### config.mk
export PLATFORM = asap7
export DESIGN_NAME = alu_seq_unit
export DESIGN_NICKNAME = d
export VERILOG_FILES = /design/src/rtl/alu_pkg.sv /design/src/rtl/alu_div_iter.sv /design/src/rtl/alu_seq_unit.sv
export SDC_FILE = /design/constraint.sdc
export NUM_CORES = 1
export LEC_CHECK = 0
export BUFFER_PORTS_ARGS = -buffer_cell BUFx4_ASAP7_75t_R
export CAP_MARGIN = 10
export CORE_MARGIN = 2
export CORE_UTILIZATION = 45
export CORNER = WC
export DETAILED_ROUTE_END_ITERATION = 10
export SLEW_MARGIN = 20
export SYNTH_ARGS = -nofsm -noshare
export SYNTH_HDL_FRONTEND = slang
export SYNTH_SLANG_ARGS = --single-unit
### constraint.sdc
# times in ps, capacitances in fF
create_clock -name clk -period 780 [get_ports clk]
set_clock_uncertainty 10 [all_clocks]
set_input_delay 117 -clock clk [delete_from_list [all_inputs] [get_ports clk]]
set_output_delay 117 -clock clk [all_outputs]
set_load 1 [all_outputs]
### src/rtl/alu_pkg.sv
// alu_pkg: shared types for the sequential ALU wrapper.
//   alu_op_e : 4-bit opcode set carried on req_op
//   state_e  : handshake FSM states of alu_seq_unit
package alu_pkg;

  typedef enum logic [3:0] {
    ALU_ADD = 4'b0000,
    ALU_SUB = 4'b0001,
    ALU_MUL = 4'b0010,
    ALU_DIV = 4'b0011,
    ALU_MOD = 4'b0100,
    ALU_AND = 4'b1000,
    ALU_OR  = 4'b1001,
    ALU_XOR = 4'b1010,
    ALU_LSL = 4'b1011,
    ALU_LSR = 4'b1100
  } alu_op_e;

  typedef enum logic [1:0] {
    IDLE,
    BUSY,
    RESP
  } state_e;

endpackage

### src/rtl/alu_div_iter.sv
// alu_div_iter: unsigned restoring divider, one quotient bit per clock.
//   clk, rst_n : shared clock / async active-low reset
//   start      : load dividend/divisor, clear the partial remainder
//   dividend   : NUM_BITS numerator
//   divisor    : NUM_BITS denominator (0 yields all-ones quotient, remainder = dividend)
//   quotient   : quotient after the step taken in the current cycle
//   remainder  : remainder after the step taken in the current cycle
// The outputs show the result of the step being committed this cycle, so the
// caller samples the final values on the same edge as the last step.
module alu_div_iter #(
  parameter int NUM_BITS = 4
) (
  input  logic                clk,
  input  logic                rst_n,
  input  logic                start,
  input  logic [NUM_BITS-1:0] dividend,
  input  logic [NUM_BITS-1:0] divisor,
  output logic [NUM_BITS-1:0] quotient,
  output logic [NUM_BITS-1:0] remainder
);

  logic [NUM_BITS-1:0] rem_q;
  logic [NUM_BITS-1:0] quo_q;
  logic [NUM_BITS-1:0] dvs_q;
  logic [NUM_BITS:0]   shifted;
  logic [NUM_BITS:0]   trial;
  logic                fits;

  // Shift the next dividend bit into the partial remainder and try a subtract.
  assign shifted   = {rem_q, quo_q[NUM_BITS-1]};
  assign trial     = shifted - {1'b0, dvs_q};
  assign fits      = ~trial[NUM_BITS];
  assign remainder = fits ? trial[NUM_BITS-1:0] : shifted[NUM_BITS-1:0];
  assign quotient  = {quo_q[NUM_BITS-2:0], fits};

  always_ff @(posedge clk or negedge rst_n) begin
    if (!rst_n) begin
      rem_q <= '0;
      quo_q <= '0;
      dvs_q <= '0;
    end else if (start) begin
      rem_q <= '0;
      quo_q <= dividend;
      dvs_q <= divisor;
    end else begin
      rem_q <= remainder;
      quo_q <= quotient;
    end
  end

endmodule

### src/rtl/alu_seq_unit.sv
// alu_seq_unit: registered, valid/ready-handshaked ALU execution wrapper.
//   clk, rst_n           : clock, asynchronous active-low reset
//   req_valid/req_ready  : request handshake (ready only in IDLE)
//   req_op, req_a, req_b : opcode (alu_pkg::alu_op_e), unsigned operands
//   rsp_valid/rsp_ready  : response handshake (valid only in RESP)
//   rsp_r, rsp_n/z/c/v   : result and flags, held stable until consumed
//   rsp_err              : divide-by-zero, only with ALU_DIVZERO_ERR_EN defined
// Optional feature macro: ALU_DIVZERO_ERR_EN (DIV/MOD by zero answers in one
// cycle with R=0 and rsp_err=1 instead of running the divider).
module alu_seq_unit
  import alu_pkg::*;
#(
  parameter int NUM_BITS = 4
) (
  input  logic                clk,
  input  logic                rst_n,
  input  logic                req_valid,
  output logic                req_ready,
  input  logic [3:0]          req_op,
  input  logic [NUM_BITS-1:0] req_a,
  input  logic [NUM_BITS-1:0] req_b,
  output logic                rsp_valid,
  input  logic                rsp_ready,
  output logic [NUM_BITS-1:0] rsp_r,
  output logic                rsp_n,
  output logic                rsp_z,
  output logic                rsp_c,
  output logic                rsp_v
`ifdef ALU_DIVZERO_ERR_EN
  ,
  output logic                rsp_err
`endif
);

  localparam int MSB = NUM_BITS - 1;
  localparam int CW  = (NUM_BITS > 2) ? $clog2(NUM_BITS) : 1;

  state_e                state;
  logic [CW-1:0]         cnt;
  logic                  is_mod;
  logic [NUM_BITS-1:0]   div_quo;
  logic [NUM_BITS-1:0]   div_rem;
  logic [NUM_BITS-1:0]   div_res;

  logic [NUM_BITS:0]     sum;
  logic [NUM_BITS:0]     dif;
  logic [2*NUM_BITS-1:0] prod;
  logic [2*NUM_BITS-1:0] shl;
  logic [2*NUM_BITS-1:0] shr;
  logic [NUM_BITS-1:0]   res;
  logic                  res_c;
  logic                  res_v;
  logic                  is_div;
  logic                  goes_busy;
`ifdef ALU_DIVZERO_ERR_EN
  logic                  div_zero;
`endif

  assign req_ready = (state == IDLE);
  assign rsp_valid = (state == RESP);
  assign is_div    = (req_op == ALU_DIV) || (req_op == ALU_MOD);
`ifdef ALU_DIVZERO_ERR_EN
  assign div_zero  = is_div && (req_b == '0);
  assign goes_busy = is_div && !div_zero;
`else
  assign goes_busy = is_div;
`endif

  assign sum  = {1'b0, req_a} + {1'b0, req_b};
  assign dif  = {1'b0, req_a} - {1'b0, req_b};
  assign prod = (2*NUM_BITS)'(req_a) * (2*NUM_BITS)'(req_b);
  // Double-width shifts: the bit just past the result window is the last bit
  // shifted out, and naturally reads 0 for a zero or over-range shift.
  assign shl  = (2*NUM_BITS)'(req_a) << req_b;
  assign shr  = {req_a, {NUM_BITS{1'b0}}} >> req_b;

  always_comb begin
    res   = '0;
    res_c = 1'b0;
    res_v = 1'b0;
    case (req_op)
      ALU_ADD: begin
        res   = sum[MSB:0];
        res_c = sum[NUM_BITS];
        res_v = (req_a[MSB] == req_b[MSB]) && (res[MSB] != req_a[MSB]);
      end
      ALU_SUB: begin
        res   = dif[MSB:0];
        res_c = ~dif[NUM_BITS];
        res_v = (req_a[MSB] != req_b[MSB]) && (res[MSB] != req_a[MSB]);
      end
      ALU_MUL: begin
        res   = prod[MSB:0];
        res_c = |prod[2*NUM_BITS-1:NUM_BITS];
      end
      ALU_AND: res = req_a & req_b;
      ALU_OR:  res = req_a | req_b;
      ALU_XOR: res = req_a ^ req_b;
      ALU_LSL: begin
        res   = shl[MSB:0];
        res_c = shl[NUM_BITS];
      end
      ALU_LSR: begin
        res   = shr[2*NUM_BITS-1:NUM_BITS];
        res_c = shr[NUM_BITS-1];
      end
      default: ; // DIV/MOD handled by divider; undefined opcodes give R=0
    endcase
  end

  alu_div_iter #(.NUM_BITS(NUM_BITS)) u_div (
    .clk       (clk),
    .rst_n     (rst_n),
    .start     (req_ready && req_valid),
    .dividend  (req_a),
    .divisor   (req_b),
    .quotient  (div_quo),
    .remainder (div_rem)
  );

  assign div_res = is_mod ? div_rem : div_quo;

  always_ff @(posedge clk or negedge rst_n) begin
    if (!rst_n) begin
      state   <= IDLE;
      cnt     <= '0;
      is_mod  <= 1'b0;
      rsp_r   <= '0;
      rsp_n   <= 1'b0;
      rsp_z   <= 1'b0;
      rsp_c   <= 1'b0;
      rsp_v   <= 1'b0;
`ifdef ALU_DIVZERO_ERR_EN
      rsp_err <= 1'b0;
`endif
    end else begin
      case (state)
        IDLE: begin
          if (req_valid) begin
            if (goes_busy) begin
              cnt    <= CW'(NUM_BITS - 1);
              is_mod <= (req_op == ALU_MOD);
              state  <= BUSY;
            end else begin
              rsp_r   <= res;
              rsp_n   <= res[MSB];
              rsp_z   <= (res == '0);
              rsp_c   <= res_c;
              rsp_v   <= res_v;
`ifdef ALU_DIVZERO_ERR_EN
              rsp_err <= div_zero;
`endif
              state   <= RESP;
            end
          end
        end
        BUSY: begin
          if (cnt == '0) begin
            rsp_r   <= div_res;
            rsp_n   <= div_res[MSB];
            rsp_z   <= (div_res == '0);
            rsp_c   <= 1'b0;
            rsp_v   <= 1'b0;
`ifdef ALU_DIVZERO_ERR_EN
            rsp_err <= 1'b0;
`endif
            state   <= RESP;
          end else begin
            cnt <= cnt - 1'b1;
          end
        end
        RESP: begin
          if (rsp_ready) state <= IDLE;
        end
        default: state <= IDLE;
      endcase
    end
  end

endmodule

# Word-level counts from Yosys, hierarchy flattened
# Cells that the tools add are included.
[totals] regBits=25 in_bits=16 out_inout_bits=10 word_cells=94
[op_classes] n_addsub=4 n_mul=1 n_eq_ne=21 n_shift=2 n_mux=35 bitwise_logic=5 n_reduce_logical=15
[ops] op="4-bit case mux with 8 select lines" count=1
[ops] op="4-bit 2-to-1 mux" count=7
[ops] op="4-bit equality test, second input constant" count=5
[ops] op="2-bit 2-to-1 mux" count=7
[ops] op="4-bit logical NOT" count=3
[ops] op="1-bit 2-to-1 mux" count=11
[ops] op="1-bit case mux with 2 select lines" count=5
[ops] op="4-bit by 2-bit equality test with 1-bit output, second input constant" count=2
[ops] op="4-bit by 4-bit multiplier with 8-bit output" count=1
[ops] op="2-bit inequality test, second input constant" count=4
[ops] op="4-bit case mux with 2 select lines" count=1
[ops] op="4-bit AND reduction" count=2
[ops] op="8-bit by 4-bit >> shifter with 8-bit output" count=1
[ops] op="2-bit case mux with 3 select lines" count=1
[ops] op="3-bit AND reduction" count=2
[ops] op="4-bit by 4-bit adder with 5-bit output" count=1
[ops] op="1-bit case mux with 5 select lines" count=1
[ops] op="4-bit by 4-bit left shift with 5-bit output" count=1
[ops] op="4-bit by 4-bit subtractor with 5-bit output" count=1
[ops] op="5-bit by 4-bit subtractor with 5-bit output" count=1
[ops] op="4-bit AND" count=1
[ops] op="4-bit by 1-bit equality test with 1-bit output, second input constant" count=1
[ops] op="4-bit by 3-bit equality test with 1-bit output, second input constant" count=1
[ops] op="2-bit logical NOT" count=2
[ops] op="other kinds (14)" count=20

# Depth between registers and ports, before layout
[logic_depth] word_depth=7 mapped_depth=11 mapped_depth_nobuf=10

# By module
# Synthesis repeated with hierarchy kept, for this count alone.
[unflattened] hier_cells=322 area_unflattened_um2=38.622
[by_module_without_submodules] module="alu_seq_unit" instances=1 cells_per_inst=231 area_each_um2=26.259 seq_area_each_um2=4.549
[by_module_without_submodules] module="alu_div_iter" instances=1 cells_per_inst=91 area_each_um2=12.364 seq_area_each_um2=4.549

# Least setup slack after synthesis
# Ideal clock, no wire load.
[synth_timing] path_type="input -> register" start="in req_a[0]" end="reg rsp_z" arrival_time_ps=544.0 required_time_ps=735.5 slack_ps=191.5 path_stages=11 path_buffers=1 path_cell_list="BUFx6f -> INVx1 -> AND2x2 -> FAx1 -> FAx1 -> OR2x2 -> AO21x1 -> AND4x1 -> AND2x2 -> AND4x1 -> AO211x2"
[synth_via] elab_chain_cells=6
[synth_lines] element="start, declared" line_no="alu_seq_unit.sv:20" rtl="input logic [NUM_BITS-1:0] req_a,"
[synth_lines] element="4-bit by 4-bit multiplier with 8-bit output, or another cell as far along" line_no="alu_seq_unit.sv:71" rtl="assign prod = (2*NUM_BITS)'(req_a) * (2*NUM_BITS)'(req_b);"
[synth_lines] element="4-bit case mux with 8 select lines *" line_no="alu_seq_unit.sv:81" rtl="case (req_op)"
[synth_lines] element="4-bit logical NOT *" line_no="alu_seq_unit.sv:147" rtl="rsp_z <= (res == '0);"
[synth_lines] element="1-bit 2-to-1 mux *" line_no="alu_seq_unit.sv:140" rtl="if (goes_busy) begin"
[synth_lines] element="1-bit 2-to-1 mux *" line_no="alu_seq_unit.sv:139" rtl="if (req_valid) begin"
[synth_lines] element="1-bit case mux with 2 select lines *" line_no="alu_seq_unit.sv:137" rtl="case (state)"
[synth_lines] element="end signal, assigned" line_no="alu_seq_unit.sv:147"
[synth_lines] element="end signal, assigned" line_no="alu_seq_unit.sv:161" rtl="rsp_z <= (div_res == '0);"
[synth_lines] element="end, declared" line_no="alu_seq_unit.sv:26" rtl="output logic rsp_z,"
# Every way passes the cells marked *; elsewhere a longest branch is shown, timed or not. The select of a mux whose other input is x is not followed.
# A chain may end at the register's enable or synchronous reset.

# Final worst setup path
[layout_timing] start="reg u_div.dvs_q[0]" end="reg rsp_z"
[layout_via] elab_chain_cells=6
[layout_lines] element="start, declared" line_no="alu_div_iter.sv:24" rtl="logic [NUM_BITS-1:0] dvs_q;"
[layout_lines] element="start signal, assigned" line_no="alu_div_iter.sv:44" rtl="dvs_q <= divisor;"
[layout_lines] element="5-bit by 4-bit subtractor with 5-bit output *" line_no="alu_div_iter.sv:31" rtl="assign trial = shifted - {1'b0, dvs_q};"
[layout_lines] element="4-bit 2-to-1 mux / 1-bit NOT (equally long branches)" line_no="alu_div_iter.sv:33, alu_div_iter.sv:32"
[layout_lines] element="4-bit 2-to-1 mux *" line_no="alu_seq_unit.sv:121" rtl="assign div_res = is_mod ? div_rem : div_quo;"
[layout_lines] element="4-bit logical NOT *" line_no="alu_seq_unit.sv:161"
[layout_lines] element="1-bit 2-to-1 mux *" line_no="alu_seq_unit.sv:158" rtl="if (cnt == '0) begin"
[layout_lines] element="1-bit case mux with 2 select lines *" line_no="alu_seq_unit.sv:137"
# Marks and branches as above.

==> flow_metrics.tcl <==
set metrics [dict create \
    status "complete, no violations" \
    cap_violations 0 \
    final_net_count 372 \
    wl_um 781 \
    clock_sinks 24 \
    std_cell_rows 33 \
    cp.arrival_ps 672 \
    grtUsageTotal 0.0529 \
    hold_viol 0 \
    multi_input_area_um2 25.0 \
    synthCells 317 \
    tns_ps 0 \
    final.min_clock_period_ps 635 \
    power.density_nw_per_um2 5170 \
    clock_path_buffers 2 \
    first_iter_violations 126 \
    cts_setup_buffers 0 \
    cp-end-kind "flop" \
    io_buffers 25 \
    ant_nets 0 \
    min_path_type "primary input to asynchronous set/reset pin" \
    crit_chain "INVx1 > AND2x2 > FAx1 > FAx1 > OR2x2 > AO21x1 > AND3x1 > AND5x1 > AO211x2" \
    critPathTopFamily "simple AND/OR/NAND/NOR gates" \
    routed-via-count 2762 \
    fin_crit_sh 0.814 \
    grt_max_degree 25 \
    worst_slew_pin_slew_ps 153 \
    die_area_um2 175 \
    path_class "flop to flop" \
    final_max_slew_viol_count 0 \
    final_cell_mix "AO21x1, INVx1, BUFx4" \
    cp.required_ps 817 \
    wl_per_cell_um 1.89 \
    coreArea_um2 81.8 \
    cp_max_fo 5 \
    num_antenna_cells 0 \
    layout_commonest_cell "AO21x1" \
    grt_pass1_wl_um 1270 \
    clkTransAtPathRegs_ps 62 \
    start_util 0.470 \
    die_y_um 13.2 \
    gp_congestion 0.540 \
    regArea_um2 9.10 \
    cp_num_buf_inv 1 \
    clockRootBuffer "BUFx2" \
    htreeDepth 1 \
    die_width_um 13.2 \
    cpMaxStageDelayCell "FAx1" \
    grt_overflow 0 \
    max_clock_freq_mhz 1580 \
    ctsHoldBuffers 0 \
    synth-seq-cells 24 \
    vias_per_cell 6.69 \
    post_cts_resized 0 \
    cts_buffers 3 \
    cp_common_cell "FAx1" \
    area_growth_pct 8.18 \
    yosysTopAreaCell "DFFASRHQNx1" \
    ys.warnings.count 1 \
    rsz0062_at_grt "false" \
    clk_latency_ps 73 \
    drc 0 \
    maxSlewHeadroom 0.523 \
    power.leakage_nw 407 \
    whs_ps 35.2 \
    ys_types 45 \
    first_pass_iters 3 \
    setup_viol 0 \
    vdd_drop_max_uv 1390 \
    dp.final_hpwl_um 619 \
    fin_util 0.509 \
    p_total_uw 215 \
    synth.avg_cell_area_um2 0.121 \
    ys_seq_area_frac 0.236 \
    synthTopCellsByArea "DFFASRHQNx1, AO21x1, NAND2x1" \
    grt_pass1_vias 2530 \
    cpPeakStageDelay_ps 134 \
    cp-start-kind "flop" \
    io_pins 26 \
    netlist_area_um2 38.5 \
    synth_top_area_frac 0.236 \
    post_route_cells_drive_above_1_share 0.329 \
    cts_tree "built" \
    fillers 472 \
]
## kinds of logic (layout without fill, tap and decap cells)
group,after synthesis,in the layout,share of synthesized area
AO/OA/AOI/OAI,94,94,0.270
XOR/XNOR,12,12,0.0500
adder cells (fa/ha/maj),10,10,0.0474
buffers and inverters,58,65,0.112
flip-flops,24,24,0.236
other,1,24,0.00114
AND/OR/NAND/NOR,118,118,0.283
## final timing paths
path / to / cells past startpoint / slack (ps) / from
min reg2reg: cnt[1]$_DFFE_PN0P_ / 2 / 93 / cnt[1]$_DFFE_PN0P_
max reg2reg: rsp_z$_DFFE_PN0P_ / 9 / 145 / u_div.dvs_q[0]$_DFFE_PN0P_
max: rsp_z$_DFFE_PN0P_ / 9 / 145 / u_div.dvs_q[0]$_DFFE_PN0P_
min: u_div.rem_q[2]$_DFF_PN0_ / 1 / 35 / rst_n
min in group clk: state[1]$_DFFE_PN0P_ / 3 / 67 / rsp_ready
max in group asynchronous: is_mod$_DFFE_PN0P_ / 1 / 690 / rst_n
## flip-flops by register name, indices dropped and copies added, names as in the netlist
register     count
is_mod           1
u_div.dvs_q      4
rsp_c            1
cnt              2
rsp_v            1
rsp_r            4
state            2
rsp_z            1
u_div.quo_q      4
u_div.rem_q      4
## area by class of cell
type / instances / share of cell area
Multi-Input combinational cell: 234 / 0.601
Inverter: 36 / 0.0403
Tie cell: 24 / 0.0252
Timing Repair Buffer: 26 / 0.0630
Clock buffer: 3 / 0.00525
Sequential cell: 24 / 0.219
Tap cell: 66 / 0.0462
## synthesized netlist by cell type (all sizes together)
cell       count
AND2          22
AND3          18
AND4           5
AND5           1
AO21          40
AO211          1
AO221          6
AO222          1
AO32           4
AOI21          7
AOI211         1
AOI22          3
BUF           22
DFFASRHQN     24
FA             7
INV           36
MAJ            3
NAND2         23
NAND3          1
NOR2          20
OA21          14
OA211          9
OA22           1
OA31           2
OAI21          3
OAI22          2
OR2            9
OR3            8
OR4           10
OR5            1
TIEHI          1
XNOR2         12
## worst reg2reg max path, stage delays in order, from the launching register on
cell and delay, ps:
DFFASRHQNx1 106, INVx1 36, AND2x2 43, FAx1 55, FAx1 135, OR2x2 53, AO21x1 31, AND3x1 40
AND5x1 64, AO211x2 36
## per-layer routing
layer	share of wire	GRT usage	routed length, um	vias up
M1	-	-	-	1116
M2	0.41	0.124	320	1526
M3	0.51	0.108	400	105
M4	0.058	0.0100	45	15
M5	0.019	0.0123	15	0
M6	0	0	0	0
M7	0	0	0	-
## metrics by stage
step,area [um2],worst slack (ps),instances
finish,41.6,145,413
global route,41.6,122,413
CTS,41.6,143,413
detailed placement,41.4,145,410
global placement,41.4,149,410
floorplan,39.5,191,340
## power by group
part	internal (mW)	leakage [nW]	switching, mW	total, mW
Clock	0.00313	2.83	0.00822	0.0114
Sequential	0.0475	54.0	0.0162	0.0638
Combinational	0.0720	350	0.0676	0.140
Note: power is estimated with default switching activity, not from simulation.
